<file path="src/rtl/timer_input_filter.sv">
// Per-channel input conditioner for the general timer: two-flop synchronizer,
// programmable stability filter, and edge-selectable capture pulse with glitch flag.
module timer_input_filter #(
    parameter int CH     = 2,
    parameter int FILT_W = 4
) (
    input  logic              clk,
    input  logic              rst_n,
    input  logic              en_i,
    input  logic [FILT_W-1:0] filt_len_i,
    input  logic [2*CH-1:0]   edge_sel_i,
    input  logic [CH-1:0]     in_async_i,
    output logic [CH-1:0]     level_o,
    output logic [CH-1:0]     pulse_o,
    output logic [CH-1:0]     glitch_o
);

    for (genvar c = 0; c < CH; c++) begin : g_ch
        logic              s1;
        logic              s2;
        logic              level;
        logic              pulse;
        logic              glitch;
        logic [FILT_W-1:0] cnt;
        logic              differs;
        logic              accept;
        logic              edge_hit;

        // The synchronized sample has disagreed with the filtered level long enough
        // once cnt reaches the length; >= makes a lowered length take effect at once.
        always_comb begin
            differs  = (s2 != level);
            accept   = differs && (cnt >= filt_len_i);
            edge_hit = s2 ? edge_sel_i[2*c] : edge_sel_i[2*c+1];
        end

        always_ff @(posedge clk or negedge rst_n) begin
            if (!rst_n) begin
                s1 <= 1'b0;
                s2 <= 1'b0;
            end else begin
                s1 <= in_async_i[c];
                s2 <= s1;
            end
        end

        always_ff @(posedge clk or negedge rst_n) begin
            if (!rst_n) begin
                level  <= 1'b0;
                cnt    <= '0;
                pulse  <= 1'b0;
                glitch <= 1'b0;
            end else begin
                pulse  <= 1'b0;
                glitch <= 1'b0;
                if (!en_i) begin
                    // Track silently so that enabling later cannot create an edge.
                    level <= s2;
                    cnt   <= '0;
                end else if (!differs) begin
                    glitch <= (cnt != '0);
                    cnt    <= '0;
                end else if (accept) begin
                    level <= s2;
                    cnt   <= '0;
                    pulse <= edge_hit;
                end else begin
                    cnt <= cnt + 1'b1;
                end
            end
        end

        assign level_o[c]  = level;
        assign pulse_o[c]  = pulse;
        assign glitch_o[c] = glitch;
    end

endmodule
</file>
<file path="config.mk">
export PLATFORM = asap7
export DESIGN_NAME = timer_input_filter
export DESIGN_NICKNAME = d
export VERILOG_FILES = /design/src/rtl/timer_input_filter.sv
export SDC_FILE = /design/constraint.sdc
export NUM_CORES = 1
export LEC_CHECK = 0
export BUFFER_PORTS_ARGS = -buffer_cell BUFx2_ASAP7_75t_R
export CAP_MARGIN = 20
export CORE_MARGIN = 1
export CORE_UTILIZATION = 60
export CORNER = BC
export CTS_CLUSTER_SIZE = 12
export DETAILED_ROUTE_END_ITERATION = 8
export PLACE_DENSITY = 0.85
export SLEW_MARGIN = 20
export SYNTH_ARGS = -nofsm -noshare
export SYNTH_HDL_FRONTEND = slang
export SYNTH_SLANG_ARGS = --single-unit
</file>
<file path="constraint.sdc">
# times in ps, capacitances in fF
create_clock -name clk -period 480 [get_ports clk]
set_input_delay 24 -clock clk [delete_from_list [all_inputs] [get_ports clk]]
set_output_delay 24 -clock clk [all_outputs]
set_load 0.5 [all_outputs]
</file>
==> results.json, run 1 <==
{
  "cts_setup_buffers": 0,
  "root_buffer": "BUFx2",
  "cts_tree": "built",
  "synthTopCellsByArea": "DFFASRHQNx1 46%, XOR2x2 6.5%, AND2x2 5.9%, XNOR2x2 4.4%, BUFx2 3.5%",
  "skew_ps": 2.84,
  "fin_cells": 165,
  "p_int_w": 0.0000728,
  "core-area_um2": 23.9,
  "cts_sinks": 18,
  "rr_endpoint": "g_ch[1].pulse",
  "period_share_pct": 35.3,
  "num_rows": 18,
  "clockPowerShare_pct": 33.5,
  "syn-instance-count": 93,
  "ys_ff_latch": 18,
  "async_flop_share_pct": 100,
  "seq_area_frac_synth_pct": 46.4,
  "dpl.cell_count": 156,
  "final-setup-viol-count": 0,
  "power.share.sequential_pct": 42.7,
  "ys_types": 28,
  "slew_headroom_pct": 82.1,
  "io_buffers": 18,
  "critPathLaunchType": "register",
  "r2r_cells": 4,
  "reg2reg_slack_ps": 310,
  "maxCapViolCount": 0,
  "report.final.slew_viol_count": 0,
  "dr_total_vias": 864,
  "clockBufferDepth": 2,
  "ir_worst_vdd_uv": 2820,
  "routed_wl_um": 194,
  "finalWeightedCongestion": 0.473,
  "grt_setup_unrepaired": "no",
  "p_sw_share_pct": 30.4,
  "syn_avg_cell_area_um2": 0.158,
  "n_antenna_cell": 0,
  "grt_pass1_wl_um": 352,
  "io_pins": 19,
  "hold_viol": 0,
  "reg2reg_from": "g_ch[1].cnt[0]",
  "critPathKind": "reg2reg",
  "p_sw_w": 0.0000319,
  "yosysWarningCount": 1,
  "clk_pin_slew_worst_paths_ps": 23,
  "insertion_delay_ps": 33,
  "utilization_pct": 75.3,
  "synthesis.area_um2": 14.7,
  "drive_gt1_share_pct": 48.8,
  "min_path_type": "in2async",
  "worst_pin_slew_ps": 57.2,
  "period_needed_ps": 170,
  "firstDrtPassIters": 2,
  "area_growth_pct": 22.2,
  "cp_max_fo": 6,
  "outcome": "completed",
  "die_x_um": 6.95,
  "synth_top_area_share_pct": 46.4,
  "via_per_inst": 5.24,
  "grt_pass1_vias": 875,
  "cts_max_level": 1,
  "finalSetupTns_ps": 0,
  "holdWs_ps": 5.80,
  "synth_top_area_cell": "DFFASRHQNx1",
  "grt_use_total_pct": 5.46,
  "start_util_pct": 61.6,
  "route.detailed.drc": 0,
  "powerDensity_mw_per_mm2": 5830,
  "cp.arrival_ps": 192,
  "drt_iter0_markers": 26,
  "grt_overflow": 0,
  "power_frac_comb_pct": 23.8,
  "ys.flop_type": "DFFASRHQNx1",
  "max_freq_mhz": 5900,
  "grt_max_degree": 19,
  "cp_data_required_time_ps": 503,
  "fin_nets": 143,
  "power_leakage_nw": 8.90,
  "endpoint_kind": "register",
  "dp_hpwl_um": 160,
  "cts_resized": 0,
  "ant_nets": 0,
  "dieArea_um2": 48.3,
  "die_y_um": 6.95,
  "wl_per_cell_um": 1.18,
  "cts_buffers": 3
}
==> cell type report <==
cell class / instances / area [um^2]
tie cells: 18 / 0.787
well taps: 36 / 1.05
clock buffers: 4 / 0.394
inverters: 10 / 0.437
multi-input cells: 56 / 6.81
repair buffers: 23 / 1.68
flip-flops and latches: 18 / 6.82
fillers: 123 / 5.90
==> power groups by stage <==
stage	sequential (W)	combinational [W]	clock, W
finish	0.0000447	0.0000250	0.0000351
global route	0.0000450	0.0000262	0.0000372
CTS	0.0000447	0.0000250	0.0000358
detailed placement	0.0000459	0.0000241	0
global placement	0.0000457	0.0000238	0
floorplan	0.0000448	0.0000206	0
==> synthesized netlist by cell type (all sizes together), types with 2 or more instances <==
| cell type | instances |
|---|---|
| AND3 | 6 |
| AOI21 | 2 |
| NAND3 | 2 |
| XOR2 | 6 |
| NAND2 | 2 |
| BUF | 8 |
| AND4 | 5 |
| OR3 | 2 |
| XNOR2 | 4 |
| OAI21 | 2 |
| AO21 | 3 |
| DFFASRHQN | 18 |
| NOR2 | 3 |
| AND2 | 11 |
| OR2 | 2 |
| INV | 10 |
| MAJ | 2 |
==> what timing repair did <==
item | 4_1_cts | 5_1_grt
hold buffers | 5 | 0
endpoints found under the setup margin | 0 | 0
hold endpoints to repair | 20 | 0
==> through the flow <==
stage	total power (W)	cell area [um^2]	worst slack (ps)
after floorplan	0.0000654	15.5	319
after global placement	0.0000696	17.2	316
after detailed placement	0.0000700	17.2	313
after CTS	0.000105	18.0	311
after global routing	0.000108	18.0	306
final	0.000105	18.0	310
==> routing by layer <==
| layer | wire length, um | vias up | share of wire, % | GRT usage, % |
|---|---|---|---|---|
| M6 | 0 | 0 | 0 | 0 |
| M3 | 100 | 32 | 52 | 11.1 |
| M1 | - | 350 | - | - |
| M7 | 0 | - | 0 | 0 |
| M4 | 15 | 10 | 7.7 | 2.38 |
| M2 | 70 | 472 | 36 | 11.2 |
| M5 | 8 | 0 | 4.1 | 2.26 |
==> worst max-delay path by stage <==
stage                         from            end  slack [ps]  cells after the start
detailed placement  g_ch[1].cnt[0]  g_ch[1].pulse         313                      4
global placement    g_ch[1].cnt[0]  g_ch[1].pulse         316                      4
CTS                 g_ch[1].cnt[0]  g_ch[1].pulse         311                      4
finish              g_ch[1].cnt[0]  g_ch[1].pulse         310                      4
global route        g_ch[1].cnt[0]  g_ch[1].pulse         306                      4
floorplan           g_ch[1].cnt[0]  g_ch[1].pulse         319                      4
==> cell usage in the layout (no fill, tap or decap) <==
cell type    netlist  final
OR4x1              1      1
AND2x2            10     10
AND4x1             3      3
TIEHIx1            1     18
OR2x2              2      2
AND4x2             2      2
OR3x1              2      2
NOR2x1             2      2
AND3x4             2      2
XOR2x2             6      6
INVx1             10     10
AO211x2            1      1
AOI21x1            2      2
XNOR2x2            4      4
AND2x4             1      1
AND3x2             3      3
BUFx8              0      1
NAND3x1            2      2
DFFASRHQNx1       18     18
NAND2x1            2      2
NOR2x2             1      1
OA211x2            1      1
BUFx2              7     26
AO31x2             1      1
OAI21x1            2      2
AO21x1             3      3
MAJx2              2      2
AND3x1             1      1
==> logic make-up after synthesis <==
group           synth area share (%)
simple gates                    24.7
buf+inv                         7.04
flops                           46.4
compound gates                  8.92
xor+xnor                        10.9
fa+ha+maj                       1.78
other cells                    0.297
==> flip-flops by register name, indices dropped and copies added, names as in the netlist <==
register	count
g_ch.cnt	8
g_ch.glitch	2
g_ch.level	2
g_ch.s1	2
g_ch.pulse	2
g_ch.s2	2
==> worst max-delay path: stages, from the launching register on <==
cell	delay (ps)
DFFASRHQNx1	59
OA211x2	36
OR4x1	34
AND2x4	22
NOR2x2	7
(Power assumes the default switching activity.)
==> inputs of run 2 (changes only) <==
- ABC_AREA: unset -> 1
- CORE_UTILIZATION: 60 -> 57
- PLACE_DENSITY: 0.85 -> 0.81
- clock period: 480 -> 169 ps (I/O delays scaled with it)
==> run 2 against run 1 <==
- count of clock-buffer cells in the layout unchanged
- clock power increased to 2.9 times the previous value
- final area increased by 18%
- non-clock buffer count increased by 9
- via count increased by 27%
- area after synthesis increased by 19%
- sequential cell count unchanged
- cell count increased by 30%
==> results.json, run 2 <==
{
  "io_buffers": 18,
  "final-setup-viol-count": 0,
  "largest_reg_flops": 8,
  "synth_top_area_cell": "DFFASRHQNx1",
  "drt_iter0_markers": 39,
  "powerDensity_mw_per_mm2": 15300,
  "cp_max_fo": 5,
  "drive_gt1_share_pct": 33.7,
  "crit_slowest_cell": "DFFASRHQNx1",
  "cts_tree": "built",
  "ys.flop_type": "DFFASRHQNx1",
  "cp_data_required_time_ps": 192,
  "syn_avg_cell_area_um2": 0.133,
  "num_rows": 20,
  "max_stage_delay_ps": 61,
  "place_ws_ps": 8.68,
  "utilization_pct": 71.4,
  "clockBufferDepth": 2,
  "grt_max_degree": 19,
  "critPathLaunchType": "register",
  "fin_ws_ps": 4.47,
  "dp_hpwl_um": 202,
  "synthesis.area_um2": 17.5,
  "worst_pin_slew_ps": 58.2,
  "fin_nets": 189,
  "largest-register": "g_ch.cnt",
  "endpoint_kind": "register",
  "cts_max_level": 1,
  "dieArea_um2": 56.9,
  "finalWeightedCongestion": 0.458,
  "critPathKind": "reg2reg",
  "dr_total_vias": 1097,
  "final_common_cell": "BUFx2",
  "min_path_type": "in2async",
  "grt_use_total_pct": 6.30,
  "n_antenna_cell": 0,
  "routed_wl_um": 267,
  "die_y_um": 7.54,
  "start_util_pct": 58.9,
  "area_growth_pct": 21.3,
  "report.final.slew_viol_count": 0,
  "grt_overflow": 0,
  "wl_per_cell_um": 1.24,
  "slew_headroom_pct": 81.8,
  "period_share_pct": 97.4,
  "synth_most_common_cell": "INVx1",
  "seq_area_frac_synth_pct": 39.0,
  "cp.arrival_ps": 188,
  "layout_common_cells": "33 x BUFx2, 24 x INVx1, 18 x DFFASRHQNx1, 18 x TIEHIx1",
  "route.detailed.drc": 0,
  "yosysWarningCount": 1,
  "synth_top_area_share_pct": 39.0,
  "finalSetupTns_ps": 0,
  "grt_pass1_vias": 1099,
  "synthTopCellsByArea": "DFFASRHQNx1 39%, XOR2x2 7.3%, NAND2x1 7.0%, NOR2x1 7.0%, INVx1 6.0%",
  "grt_setup_unrepaired": "no",
  "syn-instance-count": 132,
  "outcome": "completed",
  "insertion_delay_ps": 33,
  "period_needed_ps": 165,
  "via_per_inst": 5.10,
  "core-area_um2": 29.7,
  "path_cells": "XNOR2x2 -> NOR2x1 -> NAND2x1 -> AOI21x1 -> AND3x1 -> BUFx2",
  "firstDrtPassIters": 2,
  "clk_pin_slew_worst_paths_ps": 25,
  "power_leakage_nw": 10.8,
  "async_flop_share_pct": 100,
  "die_x_um": 7.54,
  "hold_viol": 0,
  "max_freq_mhz": 6080,
  "maxCapViolCount": 0,
  "ys_types": 18,
  "ant_nets": 0,
  "synth_common_cells": "24 x INVx1, 18 x DFFASRHQNx1, 14 x NAND2x1, 14 x NOR2x1",
  "grt_pass1_wl_um": 470,
  "root_buffer": "BUFx2",
  "ir_worst_vdd_uv": 8110,
  "ys_ff_latch": 18,
  "cts_buffers": 3,
  "cts_sinks": 18,
  "skew_ps": 1.89,
  "io_pins": 19
}
-- run 2: worst paths after layout --
check / from / cells after the start / endpoint / slack, ps
max: g_ch[0].cnt[2] / 6 / g_ch[0].pulse / 4
min: rst_n / 3 / g_ch[0].cnt[2] / 1
max reg2reg: g_ch[0].cnt[2] / 6 / g_ch[0].pulse / 4
min reg2reg: g_ch[1].s1 / 1 / g_ch[1].s2 / 32
max in group asynchronous: rst_n / 3 / g_ch[1].cnt[1] / 153
min in group clk: en_i / 4 / g_ch[0].glitch / 5
-- run 2: what timing repair did --
item,CTS,global route
setup endpoints to repair,0,1
endpoints found under the hold margin,24,0
gates resized for setup,0,0
setup buffers,0,2
hold buffers,12,0
-- run 2: layer usage --
metal,global-route usage (%),wire length (um)
M6,0,0
M2,14.4,106
M7,0,0
M4,2.01,15
M3,12.2,135
M5,2.42,10
-- run 2: critical path: cells and delay by family, from the launching register on --
kind	cells	cell delay [ps]
AND/OR/NAND/NOR	3	35
buffers and inverters	1	13
flip-flops	1	61
XOR/XNOR	1	30
AO/OA/AOI/OAI	1	12
-- run 2: cell type report --
type                            count  area (um^2)
Timing Repair Buffer               32         2.42
Sequential cell                    18         6.82
Inverter                           25         1.11
Fill cell                         152         8.50
Tap cell                           40         1.17
Tie cell                           18        0.787
Multi-Input combinational cell     78         8.54
Clock buffer                        4        0.394
-- run 2: where the power goes --
group	total (W)	internal, W	switching [W]
sequential	0.000125	0.000115	0.00000933
combinational	0.0000983	0.0000451	0.0000532
clock	0.000101	0.0000506	0.0000507
-- run 2: cell families (layout without fill, tap and decap cells) --
family	after synthesis	after routing	share of synthesized area [%]
simple gates	44	44	22.6
other cells	1	18	0.250
buf+inv	35	61	12.0
xor+xnor	14	14	12.8
compound gates	20	20	13.3
flops	18	18	39.0
-- run 2: per-stage QoR --
step | instances | instance area [um^2] | total power, W | hold slack, ps
6_report | 215 | 21.2 | 0.000324 | 1.44
5_1_grt | 215 | 21.2 | 0.000336 | 1.88
4_1_cts | 213 | 21.0 | 0.000324 | 2.06
3_5_place_dp | 197 | 19.7 | 0.000220 | 9.65
3_3_place_gp | 197 | 19.7 | 0.000218 | 9.54
2_1_floorplan | 149 | 18.3 | 0.000205 | -8.45
==> inputs of run 3 (changes only) <==
- MAX_ROUTING_LAYER: unset -> M5
==> run 3 against run 2 <==
- clock skew up 0.35 ps
- combinational power about the same
- sequential share of layout area is the same
- critical path type unchanged
==> results.json, run 3 (synthesis gave the netlist of run 2 again) <==
{
  "outcome": "completed",
  "cp_max_fo": 5,
  "min_path_type": "in2async",
  "final_common_cell": "BUFx2",
  "largest_reg_flops": 8,
  "cts_max_level": 1,
  "grt_use_total_pct": 8.14,
  "dr_wl_m3_um": 133,
  "critPathLaunchType": "register",
  "critPathKind": "reg2reg",
  "powerDensity_mw_per_mm2": 15200,
  "fin_nets": 189,
  "clk_pin_slew_worst_paths_ps": 25,
  "seqCellArea_um2": 6.82,
  "utilization_pct": 71.4,
  "clockBufferDepth": 2,
  "routed_wl_um": 264,
  "dieArea_um2": 56.9,
  "m2_length_um": 107,
  "max_stage_delay_ps": 61,
  "report.final.slew_viol_count": 0,
  "worst-path-buf-inv": 1,
  "worst_pin_slew_ps": 58.6,
  "core-area_um2": 29.7,
  "n_antenna_cell": 0,
  "fin_cells": 215,
  "period_share_pct": 97.1,
  "start_util_pct": 58.9,
  "route.detailed.drc": 0,
  "crit_slowest_cell": "DFFASRHQNx1",
  "cp_top_family": "flip-flops",
  "highest_layer": "M5",
  "final-setup-viol-count": 0,
  "grt_setup_unrepaired": "no",
  "firstDrtPassIters": 2,
  "wl_m4_um": 14,
  "fill_cells": 154,
  "root_buffer": "BUFx2",
  "area_growth_pct": 21.3,
  "grt_overflow": 0,
  "power_leakage_nw": 10.8,
  "ir_worst_vdd_uv": 9900,
  "wl_per_cell_um": 1.23,
  "grt_max_degree": 19,
  "insertion_delay_ps": 33,
  "slew_headroom_pct": 81.7,
  "drt_iter0_markers": 29,
  "hold_viol": 0,
  "skew_ps": 2.23,
  "die_x_um": 7.54,
  "ant_nets": 0,
  "cts_tree": "built",
  "largest-register": "g_ch.cnt",
  "via_per_inst": 5.03,
  "endpoint_kind": "register",
  "io_buffers": 18,
  "cts_sinks": 18,
  "die_y_um": 7.54,
  "maxCapViolCount": 0,
  "num_rows": 20,
  "period_needed_ps": 164,
  "dp_hpwl_um": 202,
  "grt_pass1_vias": 1104,
  "cp_data_required_time_ps": 192,
  "layout_common_cells": "33 x BUFx2, 24 x INVx1, 18 x DFFASRHQNx1, 18 x TIEHIx1",
  "io_pins": 19,
  "grt_pass1_wl_um": 468,
  "drive_gt1_share_pct": 33.7,
  "dpl.cell_count": 197,
  "finalWeightedCongestion": 0.492,
  "cts_buffers": 3,
  "cp.arrival_ps": 187,
  "dr_total_vias": 1081,
  "max_freq_mhz": 6100,
  "finalSetupTns_ps": 0,
  "multi_input_area_um2": 8.54,
  "path_cells": "XNOR2x2 -> NOR2x1 -> NAND2x1 -> AOI21x1 -> AND3x1 -> BUFx2"
}
==> run 3: cell counts in the layout (fill, tap and decap cells not counted) <==
No cell type changed its count.
==> run 3: final cells by class <==
| class | instances | share of cell area [%] |
|---|---|---|
| clock buffer | 4 | 1.85 |
| inverter | 25 | 5.22 |
| multi-input combinational | 78 | 40.2 |
| sequential | 18 | 32.1 |
| tap | 40 | 5.49 |
| tie | 18 | 3.71 |
| timing repair buffer | 32 | 11.4 |
==> run 3: path summary, 6_finish.rpt <==
check	startpoint	endpoint	slack, ps	cells past startpoint
worst max-delay path	g_ch[0].cnt[2]	g_ch[0].pulse	5	6
worst min-delay path	rst_n	g_ch[0].s2	2	3
worst max register to register	g_ch[0].cnt[2]	g_ch[0].pulse	5	6
worst min register to register	g_ch[1].s1	g_ch[1].s2	32	1
max in group asynchronous	rst_n	g_ch[1].cnt[1]	153	3
min in group clk	en_i	g_ch[0].glitch	4	4
==> run 3: power breakdown <==
group	leakage [nW]	switching (W)	internal (W)	total [W]
clock network	0.283	0.0000502	0.0000506	0.000101
registers	1.93	0.00000928	0.000115	0.000125
logic	8.55	0.0000530	0.0000451	0.0000980
==> run 3: worst reg2reg max path, stage delays in order (launching register included) <==
cell and delay [ps]:
DFFASRHQNx1 61, XNOR2x2 31, NOR2x1 8, NAND2x1 8, AOI21x1 12, AND3x1 20
BUFx2 14
==> run 3: timing repair <==
| item | in CTS | in global routing |
|---|---|---|
| hold endpoints to repair | 25 | 0 |
| hold buffers | 12 | 0 |
| setup endpoints to repair | 0 | 1 |
| resized for setup | 0 | 0 |
| setup buffers | 0 | 2 |
==> run 3: stage by stage <==
stage	total power, W	setup slack, ps	area (um^2)	hold WS, ps
6_report	0.000324	4.97	21.2	1.66
5_1_grt	0.000336	0.852	21.2	1.48
4_1_cts	0.000324	3.56	21.0	1.70
3_5_place_dp	0.000220	8.39	19.7	9.65
3_3_place_gp	0.000218	11.3	19.7	9.54
2_1_floorplan	0.000205	23.5	18.3	-8.45
==> run 3: per-layer routing <==
metal / track usage (%) / up-vias
M6: - / 0
M2: 14.2 / 577
M3: 12.3 / 39
M1: - / 457
M4: 1.73 / 8
M5: 2.28 / 0
M7: - / -
